<file path="src/rtl/enter_input_frontend_if.sv">
// Processor IN handshake: captured byte, byte-valid level, acknowledge and busy status.
// The frontend drives the master side; the processor's control unit uses the slave side.
interface enter_input_frontend_if #(
    parameter int DATA_WIDTH = 8
);
    logic [DATA_WIDTH-1:0] dataIn;
    logic                  enter;
    logic                  ack;
    logic                  busy;

    modport master (
        output dataIn,
        output enter,
        output busy,
        input  ack
    );

    modport slave (
        input  dataIn,
        input  enter,
        input  busy,
        output ack
    );
endinterface

</file>
<file path="src/rtl/enter_input_frontend.sv">
// Pushbutton/slide-switch front end: synchronises the board inputs, debounces the key and
// presents one captured switch byte per debounced press on the enter/ack handshake.
//
// state   | meaning
// --------+-----------------------------------------------------------------
// IDLE    | key released; waiting for DEBOUNCE_CYCLES stable pressed samples
// PRESSED | single cycle; capture switches unless a byte is still pending
// HELD    | key down; waiting for DEBOUNCE_CYCLES stable released samples
module enter_input_frontend #(
    parameter int DATA_WIDTH      = 8,
    parameter int DEBOUNCE_CYCLES = 50000,
    parameter int CNT_WIDTH       = 16
) (
    input  logic                  clock,
    input  logic                  reset,
    input  logic [DATA_WIDTH-1:0] sw_in,
    input  logic                  key_n,
    enter_input_frontend_if.master bus
);

    if ((64'(DEBOUNCE_CYCLES) >= (64'd1 << CNT_WIDTH)) || (DEBOUNCE_CYCLES < 1)) begin : g_bad_cfg
        $error("enter_input_frontend: DEBOUNCE_CYCLES must be in 1 .. 2**CNT_WIDTH-1");
    end

    localparam logic [CNT_WIDTH-1:0] CNT_LAST = CNT_WIDTH'(DEBOUNCE_CYCLES - 1);
    localparam logic [CNT_WIDTH-1:0] CNT_MAX  = CNT_WIDTH'(DEBOUNCE_CYCLES);
    localparam logic [CNT_WIDTH-1:0] CNT_ONE  = CNT_WIDTH'(1);

    typedef enum logic [1:0] {
        IDLE    = 2'd0,
        PRESSED = 2'd1,
        HELD    = 2'd2
    } state_t;

    state_t                state_q, state_nxt;
    logic [CNT_WIDTH-1:0]  cnt_q, cnt_nxt;
    logic                  enter_q, enter_nxt;
    logic [DATA_WIDTH-1:0] data_q, data_nxt;

    logic [1:0]            key_sync_q;
    logic [DATA_WIDTH-1:0] sw_s1_q, sw_s2_q;

    logic key_sync;
    logic expected_level;
    logic mismatch;
    logic stable;

    assign key_sync = key_sync_q[1];

    // Key chain resets to the released level so a key held through reset is seen as a new press.
    always_ff @(posedge clock or posedge reset) begin
        if (reset) begin
            key_sync_q <= 2'b11;
            sw_s1_q    <= '0;
            sw_s2_q    <= '0;
        end else begin
            key_sync_q <= {key_sync_q[0], key_n};
            sw_s1_q    <= sw_in;
            sw_s2_q    <= sw_s1_q;
        end
    end

    always_ff @(posedge clock or posedge reset) begin
        if (reset) begin
            state_q <= IDLE;
            cnt_q   <= '0;
            enter_q <= 1'b0;
            data_q  <= '0;
        end else begin
            state_q <= state_nxt;
            cnt_q   <= cnt_nxt;
            enter_q <= enter_nxt;
            data_q  <= data_nxt;
        end
    end

    // IDLE expects the released level (1); PRESSED/HELD expect the pressed level (0).
    always_comb begin
        expected_level = (state_q == IDLE);
        mismatch       = (key_sync != expected_level);
        stable         = mismatch && (cnt_q >= CNT_LAST);
    end

    always_comb begin
        state_nxt = state_q;
        cnt_nxt   = cnt_q;
        enter_nxt = enter_q;
        data_nxt  = data_q;

        if (!mismatch) begin
            cnt_nxt = '0;
        end else if (cnt_q != CNT_MAX) begin
            cnt_nxt = cnt_q + CNT_ONE;
        end

        case (state_q)
            IDLE: begin
                if (stable) begin
                    state_nxt = PRESSED;
                    cnt_nxt   = '0;
                end
            end
            PRESSED: begin
                state_nxt = HELD;
                cnt_nxt   = '0;
                // Pre-edge enter decides: a pending byte blocks this capture.
                if (!enter_q) begin
                    enter_nxt = 1'b1;
                    data_nxt  = sw_s2_q;
                end
            end
            HELD: begin
                if (stable) begin
                    state_nxt = IDLE;
                    cnt_nxt   = '0;
                end
            end
            default: begin
                state_nxt = IDLE;
                cnt_nxt   = '0;
            end
        endcase

        if (bus.ack && enter_q) begin
            enter_nxt = 1'b0;
        end
    end

    assign bus.dataIn = data_q;
    assign bus.enter  = enter_q;
    assign bus.busy   = (state_q != IDLE);

endmodule

</file>
<file path="src/flat_wrapper.sv">
// flat-port wrapper written by rule: the top's interface ports become plain ports
module enter_input_frontend_flat 
#(
    parameter int DATA_WIDTH      = 8,
    parameter int DEBOUNCE_CYCLES = 50000,
    parameter int CNT_WIDTH       = 16
)
  (clock, reset, sw_in, key_n, bus_dataIn, bus_enter, bus_busy, bus_ack);
  enter_input_frontend_if #(.DATA_WIDTH(DATA_WIDTH)) bus_i ();
  input  logic clock;
  input  logic reset;
  input  logic [DATA_WIDTH-1:0] sw_in;
  input  logic key_n;
  output wire logic [$bits(bus_i.dataIn)-1:0] bus_dataIn;
  output wire logic [$bits(bus_i.enter)-1:0] bus_enter;
  output wire logic [$bits(bus_i.busy)-1:0] bus_busy;
  input wire logic [$bits(bus_i.ack)-1:0] bus_ack;
  assign bus_dataIn = bus_i.dataIn;
  assign bus_enter = bus_i.enter;
  assign bus_busy = bus_i.busy;
  assign bus_i.ack = bus_ack;
  enter_input_frontend #(.DATA_WIDTH(DATA_WIDTH), .DEBOUNCE_CYCLES(DEBOUNCE_CYCLES), .CNT_WIDTH(CNT_WIDTH)) u_core (.clock(clock), .reset(reset), .sw_in(sw_in), .key_n(key_n), .bus(bus_i));
endmodule
</file>
<file path="config.mk">
export PLATFORM = ihp-sg13g2
export DESIGN_NAME = enter_input_frontend_flat
export DESIGN_NICKNAME = d
export VERILOG_FILES = /design/src/rtl/enter_input_frontend_if.sv /design/src/rtl/enter_input_frontend.sv /design/src/flat_wrapper.sv
export SDC_FILE = /design/constraint.sdc
export NUM_CORES = 1
export LEC_CHECK = 0
export ABC_AREA = 1
export BUFFER_PORTS_ARGS = -buffer_cell sg13g2_buf_2
export CAP_MARGIN = 40
export CORE_MARGIN = 24
export CORE_UTILIZATION = 55
export DETAILED_ROUTE_END_ITERATION = 16
export PLACE_DENSITY_LB_ADDON = 0.3
export SLEW_MARGIN = 10
export SYNTH_ARGS = -nofsm -noshare
export SYNTH_HDL_FRONTEND = slang
export SYNTH_SLANG_ARGS = --single-unit
</file>
<file path="constraint.sdc">
create_clock -name clock -period 1.3 [get_ports clock]
set_input_delay 0.13 -clock clock [delete_from_list [all_inputs] [get_ports clock]]
set_output_delay 0.13 -clock clock [all_outputs]
set_load 0.01 [all_outputs]
</file>
---- After elaboration in Yosys (flattened, before gate mapping) ----
Cells that the tools add are included.
operators by class
  add/sub/neg operators ................... 1
  order comparisons ....................... 1
  equal/unequal tests ..................... 7
  multiplexer cells ....................... 9
  bitwise operators ....................... 1
  reductions and logical operators ........ 8
operators with widths
  cell                   number
  $mux 16                4
  $add 16x1->16 const B  1
  $ge 16x16->1 const B   1
  $ne 16x16->1 const B   1
  $pmux 2 s3             1
  $mux 2                 2
  $ne 4x4->1 const B     1
  $reduce_and 2->1       2
  $reduce_bool 2->1      2
  $eq 2x1->1 const B     1
  $eq 2x2->1 const B     1
  $logic_and 1x1->1      2
  $logic_not 2->1        1
  $mux 1                 2
  $ne 2x1->1 const B     1
  $ne 2x2->1 const B     1
  $reduce_or 2->1        1
  $ne 1x1->1             1
  $not 1->1              1
word-level totals
  bits in registers ....................... 45
  input port bits ......................... 12
  logic and storage cells ................. 34

---- Logic depth before layout (Yosys ltp) ----
Gate-level depths: netlist of run 1.
  depth after elaboration ................. 5
  depth in mapped cells ................... 13
  gate-level depth less buffers ........... 13

---- Least setup slack after synthesis of run 1 ----
Ideal clock, no wire load.
  path kind ............................... reg-to-reg
  start point ............................. register u_core.cnt_q[0]
  end point ............................... register u_core.cnt_q[15]
  library setup time ...................... 126 ps
  data arrival time ....................... 1,093 ps
  data required time ...................... 1,174 ps
  slack ................................... 81 ps
  cell stages (with the launch flop) ...... 9
  period minus slack after synthesis ...... 1,219 ps
  path through ............................ dfrbpq_1 > nand2_2 > nor3_2 > nand3_1 > nor3_2 > nand3_1 > nor3_2 > nand3_1 > a21oi_1
on the way
  cells in the longest elaborated chain, start to end .. 5
  elaborated cells on any way between the ends .. 9
  those cells by class .................... add/sub (1); order compare (1); eq/ne (2); mux (4); reduce/logical (1)
ends and longest elaborated chain
  element                       RTL line                                                 source
  start: declaration            enter_input_frontend.sv:36                               logic [CNT_WIDTH-1:0] cnt_q, cnt_nxt;
  start signal: assignment      enter_input_frontend.sv:71                               cnt_q <= cnt_nxt;
  $add 16x1->16                 enter_input_frontend.sv:93                               cnt_nxt = cnt_q + CNT_ONE;
  $mux 16                       enter_input_frontend.sv:92                               end else if (cnt_q != CNT_MAX) begin
  $mux 16                       enter_input_frontend.sv:90                               if (!mismatch) begin
  $mux 16 (*)                   enter_input_frontend.sv:98, enter_input_frontend.sv:113
  $mux 16 (*)                   --
  named net u_core.cnt_nxt[15]  enter_input_frontend.sv:36
The timed path passes the listed nets; every way through them passes the cells marked *. The select of a mux whose other input is x is not followed.
A chain may end at the register's enable or synchronous reset.

---- Final worst setup path of run 1 ----
  start point ............................. register u_core.cnt_q[1]
  end point ............................... register u_core.cnt_q[15]
The elaborated chain is that of the path after synthesis.

==> results of run 1 <==
kinds of logic after synthesis:
| group | count (synthesis) |
|---|---|
| buf+inv | 23 |
| compound gates | 4 |
| simple gates | 56 |
| flops | 45 |
| mux | 8 |
| xor+xnor | 2 |
area by class of cell:
class | count | area, um^2
Fill cell | 193 | 1359
Clock buffer | 9 | 130.6
Clock inverter | 3 | 16.33
Multi-Input combinational cell | 70 | 718.5
Timing Repair Buffer | 48 | 486.3
Inverter | 20 | 110.7
Sequential cell | 45 | 2208
synthesized netlist by cell type:
| cell type | instances |
|---|---|
| nor3_2 | 3 |
| dfrbpq_1 | 45 |
| buf_1 | 3 |
| o21ai_1 | 1 |
| nor2_1 | 21 |
| nor4_1 | 2 |
| nand3_1 | 4 |
| a21oi_1 | 3 |
| nand2_1 | 10 |
| inv_1 | 20 |
| nand3b_1 | 1 |
| nand2_2 | 1 |
| and3_1 | 1 |
| nand2b_1 | 1 |
| xor2_1 | 2 |
| nor3_1 | 12 |
| mux2_1 | 8 |
worst max-delay path by stage:
| stage | endpoint | start |
|---|---|---|
| 2_1_floorplan | u_core.cnt_q[15] | u_core.cnt_q[0] |
| 3_3_place_gp | u_core.cnt_q[15] | u_core.cnt_q[0] |
| 5_1_grt | u_core.cnt_q[15] | u_core.cnt_q[0] |
| 3_5_place_dp | u_core.cnt_q[15] | u_core.cnt_q[0] |
| 6_report | u_core.cnt_q[15] | u_core.cnt_q[1] |
| 4_1_cts | u_core.cnt_q[15] | u_core.cnt_q[0] |
stage by stage:
stage	setup WS, ns	power (mW)	setup TNS, ns
after floorplan	0.08097	1.934	0
after global placement	0.07367	1.956	0
after detailed placement	-0.006944	1.960	-0.01075
after CTS	0.01510	2.504	0
after global routing	-0.01524	2.558	-0.04229
final	0.05515	2.494	0
power by group through the flow:
stage	Combinational, mW	Sequential, mW	Clock, mW
after global placement	0.0472	1.91	0
final	0.0665	1.89	0.537
after floorplan	0.0239	1.91	0
after global routing	0.0742	1.89	0.595
after CTS	0.0646	1.89	0.551
after detailed placement	0.0499	1.91	0
sequential cells by signal (all words and copies together), names as in the netlist:
signal,cells
u_core.cnt_q,16
u_core.bus.dataIn,8
u_core.sw_s1_q,8
u_core.sw_s2_q,8
u_core.key_sync_q,2
u_core.state_q,2
u_core.bus.enter,1
timing repair:
item,CTS,global route
endpoints found under the hold margin,8,0
setup buffers,2,3
hold buffers,8,0
gates resized for setup,0,8
setup endpoints to repair,2,16
pin swaps,2,4
routing by layer:
| layer | vias to the layer above | routed length, um |
|---|---|---|
| Metal5 | - | 0 |
| Metal4 | 0 | 31 |
| Metal3 | 9 | 1621 |
| Metal2 | 443 | 2463 |
| Metal1 | 592 | - |
==> impl_metrics.env, run 1 <==
export IMPL_yosys_area_share_simple=0.1604
export IMPL_core_area_um2=5030
export IMPL_min_path_cells=2
export IMPL_placementRows=18
export IMPL_drive_above_1_share=0.2256
export IMPL_place_area_um2=3319
export IMPL_drv_slew=0
export IMPL_ys_seq_area_frac=0.7271
export IMPL_cts_tree="done"
export IMPL_io_pins=22
export IMPL_r2r_end="u_core.cnt_q[15]"
export IMPL_first_pass_iters=4
export IMPL_cp_required_ns=1.39
export IMPL_grt_busiest_layer="Metal2"
export IMPL_nWellTaps=0
export IMPL_holdCritPathClass="in -> reg"
export IMPL_rsz0062_at_grt="true"
export IMPL_yosysUniqueCellTypes=17
export IMPL_fin_skew_ns=0.003161
export IMPL_port_buffers=21
export IMPL_utilization=0.7298
export IMPL_slowest_delay_ns=0.19
export IMPL_ant_nets=0
export IMPL_clk_insertion_delay_late_ns=0.22
export IMPL_ir_drop_mv=4.446
export IMPL_hpwl_mm=3.059
export IMPL_dpl_cell_count=170
export IMPL_critical_path_arrival_ns=1.34
export IMPL_ys_seq_elements=45
export IMPL_fin_cells=195
export IMPL_netSwitchingPower_mw=0.3145
export IMPL_worstSetupPathType="reg -> reg"
export IMPL_die_area_um2=14940
export IMPL_grt_pass1_vias=1115
export IMPL_cap_viol_max_count=0
export IMPL_clkSlewWorstSetupHoldPaths_ns=0.04
export IMPL_post_drt_via_cell_ratio=5.354
export IMPL_finalHoldViolCount=0
export IMPL_synthXorXnorAreaFrac=0.009575
export IMPL_power_density_nw_per_um2=679.5
export IMPL_cp_cell_sequence="nand2_2, nor3_2, nand3_1, nor3_2, nand3_1, buf_4, nor3_2, nand3_1, a21oi_1"
export IMPL_synthDominantCellAreaShare=0.7271
export IMPL_setup_violations=0
export IMPL_synthToLayoutAreaGrowth_pct=21.07
export IMPL_grt_max_degree=9
export IMPL_synthTopCellsByArea="dfrbpq_1, nor2_1, mux2_1"
export IMPL_rr_startpoint="u_core.cnt_q[1]"
export IMPL_antenna_found_initial=0
export IMPL_layout_commonest_cell="dfrbpq_1"
export IMPL_nets=206
export IMPL_share_comb_of_total_power=0.027
export IMPL_tightest_slew_ns=0.2190
export IMPL_syn_num_nets=150
export IMPL_power_frac_clock=0.215
export IMPL_status="finished clean"
export IMPL_cts_buffers=9
export IMPL_htree_num_levels=3
export IMPL_cp_depth=9
export IMPL_reg2reg_depth=9
export IMPL_post_route_cell_area_um2=3671
export IMPL_clkSinkCount=45
export IMPL_holdCritStartpoint="key_n"
export IMPL_synth_compound_area_share=0.01197
export IMPL_timing_fmax_mhz=803.3
export IMPL_final_cell_mix="dfrbpq_1, buf_2, inv_1"
export IMPL_yosysWarnings=1
export IMPL_wl_mm=4.115
export IMPL_p_int_mw=2.179
export IMPL_relSlewSlack=0.9127
export IMPL_globalplace_congestion=0.4798
export IMPL_wl_per_cell_um=21.10
export IMPL_die_h_um=122.2
export IMPL_grtUsagemetal2=0.1133
export IMPL_holdWs_ns=0.02133
export IMPL_root_buffer="buf_4"
export IMPL_grt_pass1_wl_mm=6.681
export IMPL_num_antenna_cells=0
export IMPL_finalCritPeriodShare=0.9576
export IMPL_min_to="u_core.key_sync_q[0]"
export IMPL_drc=0
export IMPL_synth_comb_area_leader="simple AND/OR/NAND/NOR gates"
export IMPL_overflow=0
export IMPL_drtIter0Drc=36
export IMPL_postSynthAreaPerCell_um2=21.97
export IMPL_period_needed_ns=1.245
export IMPL_vias=1044
export IMPL_crit_family="simple AND/OR/NAND/NOR gates"
export IMPL_synth_mux_area_frac=0.04788
export IMPL_p_leak_nw=113.1
export IMPL_ctsLongestPathBuffers=2
export IMPL_grt_use_total=0.04215
export IMPL_cp_slowest_cell="dfrbpq_2"
export IMPL_die_w_um=122.2
export IMPL_synth_area_um2=3032
export IMPL_swShare=0.1261
export IMPL_initial_core_util=0.6028
export IMPL_yosysTopAreaCell="dfrbpq_1"
export IMPL_worst_path_buf_inv=1
export IMPL_cp_max_fo=4
export IMPL_startpoint_type="flop"
export IMPL_drv_fanout=0
export IMPL_metal4_usage=0
export IMPL_grt_util_metal3=0.06153
export IMPL_end_kind="flop"
export IMPL_synthCells=138
export IMPL_reg2reg_slack_ns=0.06
export IMPL_p_seq_frac=0.758
Power figures use the tool's default switching activity.
==> run 2, diff against run 1 <==
--- a/config.mk
+++ b/config.mk
@@ -9,7 +9,7 @@
 export BUFFER_PORTS_ARGS = -buffer_cell sg13g2_buf_2
 export CAP_MARGIN = 40
 export CORE_MARGIN = 24
-export CORE_UTILIZATION = 55
+export CORE_UTILIZATION = 41
 export DETAILED_ROUTE_END_ITERATION = 16
 export PLACE_DENSITY_LB_ADDON = 0.3
 export SLEW_MARGIN = 10
==> run 2 against run 1 <==
Effect of this change: via count up 6.4%; core utilization decreased by 21 points; highest routed layer unchanged; non-clock buffer count grew 2; die area up 20%; worst hold slack better by 0.026 ns.
==> impl_metrics.env, run 2 (same netlist as run 1, synthesis figures left out) <==
export IMPL_critical_path_arrival_ns=1.35
export IMPL_overflow=0
export IMPL_wl_mm=4.269
export IMPL_finalCritPeriodShare=0.9699
export IMPL_utilization=0.5206
export IMPL_period_needed_ns=1.261
export IMPL_globalplace_congestion=0.4971
export IMPL_ir_drop_mv=2.647
export IMPL_crit_family="simple AND/OR/NAND/NOR gates"
export IMPL_die_area_um2=17950
export IMPL_grt_pass1_vias=1101
export IMPL_finalHoldViolCount=0
export IMPL_largest_reg_flops=16
export IMPL_r2r_end="u_core.cnt_q[15]"
export IMPL_nets=208
export IMPL_drv_fanout=0
export IMPL_num_antenna_cells=0
export IMPL_post_drt_via_cell_ratio=5.640
export IMPL_cts_tree="done"
export IMPL_drc=0
export IMPL_tightest_slew_ns=0.2079
export IMPL_worst_path_buf_inv=0
export IMPL_nWellTaps=0
export IMPL_grt_max_degree=9
export IMPL_drive_above_1_share=0.2589
export IMPL_layout_commonest_cell="dfrbpq_1"
export IMPL_grt_pass1_wl_mm=6.559
export IMPL_die_w_um=134.0
export IMPL_clkSlewWorstSetupHoldPaths_ns=0.04
export IMPL_cp_max_fo=3
export IMPL_final_cell_mix="dfrbpq_1, buf_2, inv_1"
export IMPL_hpwl_mm=3.048
export IMPL_startpoint_type="flop"
export IMPL_antenna_found_initial=0
export IMPL_htree_num_levels=3
export IMPL_die_h_um=134.0
export IMPL_wl_per_cell_um=21.67
export IMPL_status="finished clean"
export IMPL_rr_startpoint="u_core.cnt_q[1]"
export IMPL_relSlewSlack=0.9171
export IMPL_power_density_nw_per_um2=673.9
export IMPL_clkSinkCount=45
export IMPL_port_buffers=21
export IMPL_root_buffer="buf_4"
export IMPL_holdCritPathClass="in -> reg"
export IMPL_rsz0062_at_grt="true"
export IMPL_placementRows=22
export IMPL_grt_use_total=0.03346
export IMPL_dr_wl_metal4_um=63
export IMPL_holdCritStartpoint="bus_ack"
export IMPL_clk_insertion_delay_late_ns=0.22
export IMPL_ant_nets=0
export IMPL_fin_skew_ns=0.005558
export IMPL_p_leak_nw=234.9
export IMPL_initial_core_util=0.4243
export IMPL_min_path_cells=2
export IMPL_reg2reg_depth=8
export IMPL_vias=1111
export IMPL_cp_slowest_cell="dfrbpq_2"
export IMPL_fillCellCount=388
export IMPL_drv_slew=0
export IMPL_tns_ns=0
export IMPL_end_kind="flop"
export IMPL_synthToLayoutAreaGrowth_pct=22.68
export IMPL_cts_buffers=9
export IMPL_top_register="u_core.cnt_q"
export IMPL_ctsLongestPathBuffers=2
export IMPL_cap_viol_max_count=0
export IMPL_reg2reg_slack_ns=0.04
export IMPL_min_to="u_core.bus.enter"
export IMPL_cp_required_ns=1.39
export IMPL_slowest_delay_ns=0.20
export IMPL_setup_violations=0
export IMPL_holdWs_ns=0.04747
export IMPL_io_pins=22
export IMPL_cp_cell_sequence="nand2_2, nor3_2, nand3_1, nor3_2, nand3_1, nor3_2, nand3_1, a21oi_1"
export IMPL_core_area_um2=7145
export IMPL_wl_metal3_mm=1.727
export IMPL_worstSetupPathType="reg -> reg"
export IMPL_timing_fmax_mhz=793.1
export IMPL_first_pass_iters=4
export IMPL_drtIter0Drc=69
export IMPL_metal2_length_mm=2.478
[run 2: changes by cell type in the layout (fill, tap and decap cells not counted), sizes merged]
cell and change:
buf +1, dlygate4sd3 +1
[run 2: stage by stage]
| stage | cells | setup WS [ns] | power [mW] | cell area (um^2) |
|---|---|---|---|---|
| 6_report | 197 | 0.03907 | 2.507 | 3720 |
| 5_1_grt | 197 | -0.04666 | 2.586 | 3720 |
| 4_1_cts | 192 | 0.02577 | 2.514 | 3598 |
| 3_5_place_dp | 170 | -0.02482 | 1.958 | 3306 |
| 3_3_place_gp | 170 | 0.05745 | 1.955 | 3306 |
| 2_1_floorplan | 138 | 0.08097 | 1.934 | 3032 |
[run 2: repair_timing]
item                                   in CTS  in global routing
gates resized for setup                     0                 17
setup endpoints to repair                   2                 16
setup buffers                               2                  4
endpoints found under the hold margin       8                  1
hold buffers                                8                  1
pin swaps                                   2                  2
[run 2: worst register-to-register path, delay by kind of cell (launching register included)]
kind / cells / stage delay (ns)
AND/OR/NAND/NOR: 7 / 0.84
flip-flops: 1 / 0.20
AO/OA/AOI/OAI: 1 / 0.10
[run 2: layout make-up]
cell class	instances	area (um^2)	area share
Clock buffer	9	130.6	0.03512
Clock inverter	3	16.33	0.004390
Inverter	20	110.7	0.02976
Multi-Input combinational cell	70	751.2	0.2020
Sequential cell	45	2208	0.5937
Timing Repair Buffer	50	502.6	0.1351
[run 2: power by group]
| part | total, mW | internal (mW) | switching [mW] |
|---|---|---|---|
| clock network | 0.546 | 0.261 | 0.285 |
| logic | 0.0711 | 0.0367 | 0.0344 |
| registers | 1.89 | 1.88 | 0.00605 |
| total | 2.51 | 2.18 | 0.325 |
[run 2: worst max path at each step]
stage / slack, ns / endpoint / startpoint / cells past startpoint
after detailed placement: -0.02 / u_core.cnt_q[15] / u_core.cnt_q[0] / 8
after global placement: 0.06 / u_core.cnt_q[15] / u_core.cnt_q[0] / 8
final: 0.04 / u_core.cnt_q[15] / u_core.cnt_q[1] / 8
after global routing: -0.05 / u_core.cnt_q[15] / u_core.cnt_q[1] / 8
after CTS: 0.03 / u_core.cnt_q[8] / u_core.cnt_q[0] / 13
after floorplan: 0.08 / u_core.cnt_q[15] / u_core.cnt_q[0] / 8
[run 2: layer usage]
layer / track usage / part of all wire / vias to the layer above
Metal5: 0 / 0 / -
Metal1: - / - / 597
Metal3: 0.04906 / 0.40 / 20
Metal4: 0 / 0.015 / 0
Metal2: 0.08961 / 0.58 / 494
==> run 3, diff against run 2 <==
--- a/config.mk
+++ b/config.mk
@@ -11,7 +11,7 @@
 export CORE_MARGIN = 24
 export CORE_UTILIZATION = 41
 export DETAILED_ROUTE_END_ITERATION = 16
-export PLACE_DENSITY_LB_ADDON = 0.3
+export PLACE_DENSITY = 0.68
 export SLEW_MARGIN = 10
 export SYNTH_ARGS = -nofsm -noshare
 export SYNTH_HDL_FRONTEND = slang
==> run 3 against run 2 <==
Effect of this change: total power hardly changed; die area stayed put; critical endpoint is now u_core.cnt_q[14]; routed wire length is 0.68% lower; largest cell class unchanged; sequential share of layout area is 0.60 points higher.
==> impl_metrics.env, run 3 (same netlist as run 1, synthesis figures left out) <==
export IMPL_grt_busiest_layer="Metal2"
export IMPL_globalplace_congestion=0.5205
export IMPL_critical_path_arrival_ns=1.38
export IMPL_wl_metal3_mm=1.719
export IMPL_num_antenna_cells=0
export IMPL_rr_startpoint="u_core.cnt_q[0]"
export IMPL_wl_per_cell_um=21.63
export IMPL_nets=207
export IMPL_initial_core_util=0.4243
export IMPL_ir_drop_mv=3.433
export IMPL_clkSinkCount=45
export IMPL_slowest_delay_ns=0.20
export IMPL_min_path_cells=2
export IMPL_fin_ws_ns=0.01449
export IMPL_finalCritPeriodShare=0.9889
export IMPL_die_w_um=134.0
export IMPL_p_seq_frac=0.754
export IMPL_die_area_um2=17950
export IMPL_grt_max_degree=9
export IMPL_clk_insertion_delay_late_ns=0.22
export IMPL_top_register="u_core.cnt_q"
export IMPL_cp_cell_sequence="nand2_2, nor3_2, nand3_1, nor3_2, nand3_1, buf_1, nor4_2, nor2_1, nor2_1"
export IMPL_post_drt_via_cell_ratio=5.459
export IMPL_port_buffers=21
export IMPL_setup_violations=0
export IMPL_netSwitchingPower_mw=0.3241
export IMPL_post_place_ws_ns=0.002635
export IMPL_holdCritPathClass="in -> reg"
export IMPL_die_h_um=134.0
export IMPL_root_buffer="buf_4"
export IMPL_metal4_usage=0.001042
export IMPL_p_leak_nw=238.1
export IMPL_grt_util_metal3=0.05066
export IMPL_grt_use_total=0.03522
export IMPL_worst_path_buf_inv=1
export IMPL_grt_pass1_wl_mm=6.976
export IMPL_rsz0062_at_grt="true"
export IMPL_share_comb_of_total_power=0.028
export IMPL_first_pass_iters=4
export IMPL_finalHoldViolCount=0
export IMPL_vias=1070
export IMPL_timing_fmax_mhz=777.9
export IMPL_largest_reg_flops=16
export IMPL_overflow=0
export IMPL_holdCritStartpoint="key_n"
export IMPL_synthToLayoutAreaGrowth_pct=21.54
export IMPL_io_pins=22
export IMPL_drv_fanout=0
export IMPL_min_to="u_core.key_sync_q[0]"
export IMPL_startpoint_type="flop"
export IMPL_period_needed_ns=1.286
export IMPL_drtIter0Drc=65
export IMPL_cts_buffers=9
export IMPL_grtUsagemetal2=0.09456
export IMPL_ctsLongestPathBuffers=2
export IMPL_status="finished clean"
export IMPL_relSlewSlack=0.9065
export IMPL_r2r_end="u_core.cnt_q[14]"
export IMPL_htree_num_levels=3
export IMPL_cp_max_fo=4
export IMPL_core_area_um2=7145
export IMPL_cp_required_ns=1.40
export IMPL_tightest_slew_ns=0.2345
export IMPL_wl_mm=4.240
export IMPL_nWellTaps=0
export IMPL_metal2_length_mm=2.448
export IMPL_cp_slowest_cell="dfrbpq_2"
export IMPL_end_kind="flop"
export IMPL_fin_skew_ns=0.009123
export IMPL_swShare=0.1294
export IMPL_clkSlewWorstSetupHoldPaths_ns=0.05
export IMPL_worstSetupPathType="reg -> reg"
export IMPL_p_int_mw=2.180
export IMPL_dr_wl_metal4_um=72
export IMPL_power_frac_clock=0.218
export IMPL_power_density_nw_per_um2=679.7
export IMPL_antenna_found_initial=0
export IMPL_cap_viol_max_count=0
export IMPL_placementRows=22
export IMPL_ant_nets=0
export IMPL_reg2reg_slack_ns=0.01
export IMPL_drive_above_1_share=0.2449
export IMPL_cts_tree="done"
export IMPL_crit_family="simple AND/OR/NAND/NOR gates"
export IMPL_grt_pass1_vias=1166
export IMPL_utilization=0.5157
export IMPL_hpwl_mm=3.068
export IMPL_layout_commonest_cell="dfrbpq_1"
export IMPL_drv_slew=0
export IMPL_final_cell_mix="dfrbpq_1, buf_2, inv_1"
export IMPL_drc=0
export IMPL_reg2reg_depth=9
run 3: what timing repair did:
item / CTS / global route
endpoints found under the setup margin: 2 / 15
hold endpoints to repair: 8 / 0
pin swaps: 1 / 2
hold buffers: 8 / 0
resized for setup: 1 / 11
setup buffers: 2 / 4
run 3: power by group through the flow:
stage                     clock network, mW  registers (mW)  logic (mW)
after floorplan                           0            1.91      0.0239
after global placement                    0            1.91      0.0481
after detailed placement                  0            1.91      0.0506
after CTS                             0.565            1.89      0.0659
after global routing                  0.612            1.89      0.0774
final                                 0.545            1.89      0.0697
run 3: area by class of cell:
cell class              count  area (um^2)
clock inverters             3        16.33
flip-flops and latches     45         2210
fillers                   385         3460
repair buffers             49        489.9
multi-input cells          70        729.4
inverters                  20        108.9
clock buffers               9        130.6
run 3: how the worst max path moves through the flow:
stage | cells after the start | start | end
floorplan | 8 | u_core.cnt_q[0] | u_core.cnt_q[15]
global placement | 9 | u_core.cnt_q[0] | u_core.cnt_q[14]
detailed placement | 8 | u_core.cnt_q[0] | u_core.cnt_q[14]
CTS | 12 | u_core.cnt_q[0] | u_core.cnt_q[2]
global route | 8 | u_core.cnt_q[0] | u_core.cnt_q[15]
finish | 9 | u_core.cnt_q[0] | u_core.cnt_q[14]
run 3: per-stage QoR:
step	hold slack, ns	TNS [ns]	std cells	cell area, um^2	total power [mW]
2_1_floorplan	0.1622	0	138	3032	1.934
3_3_place_gp	0.1839	0	169	3313	1.957
3_5_place_dp	0.1845	0	170	3320	1.961
4_1_cts	0.01407	0	192	3623	2.519
5_1_grt	0.01234	-0.4304	196	3685	2.578
6_report	0.01946	0	196	3685	2.505
run 3: per-layer routing:
layer	vias up	part of all wire
Metal1	591	-
Metal2	467	0.58
Metal3	12	0.41
Metal4	0	0.017
Metal5	-	0
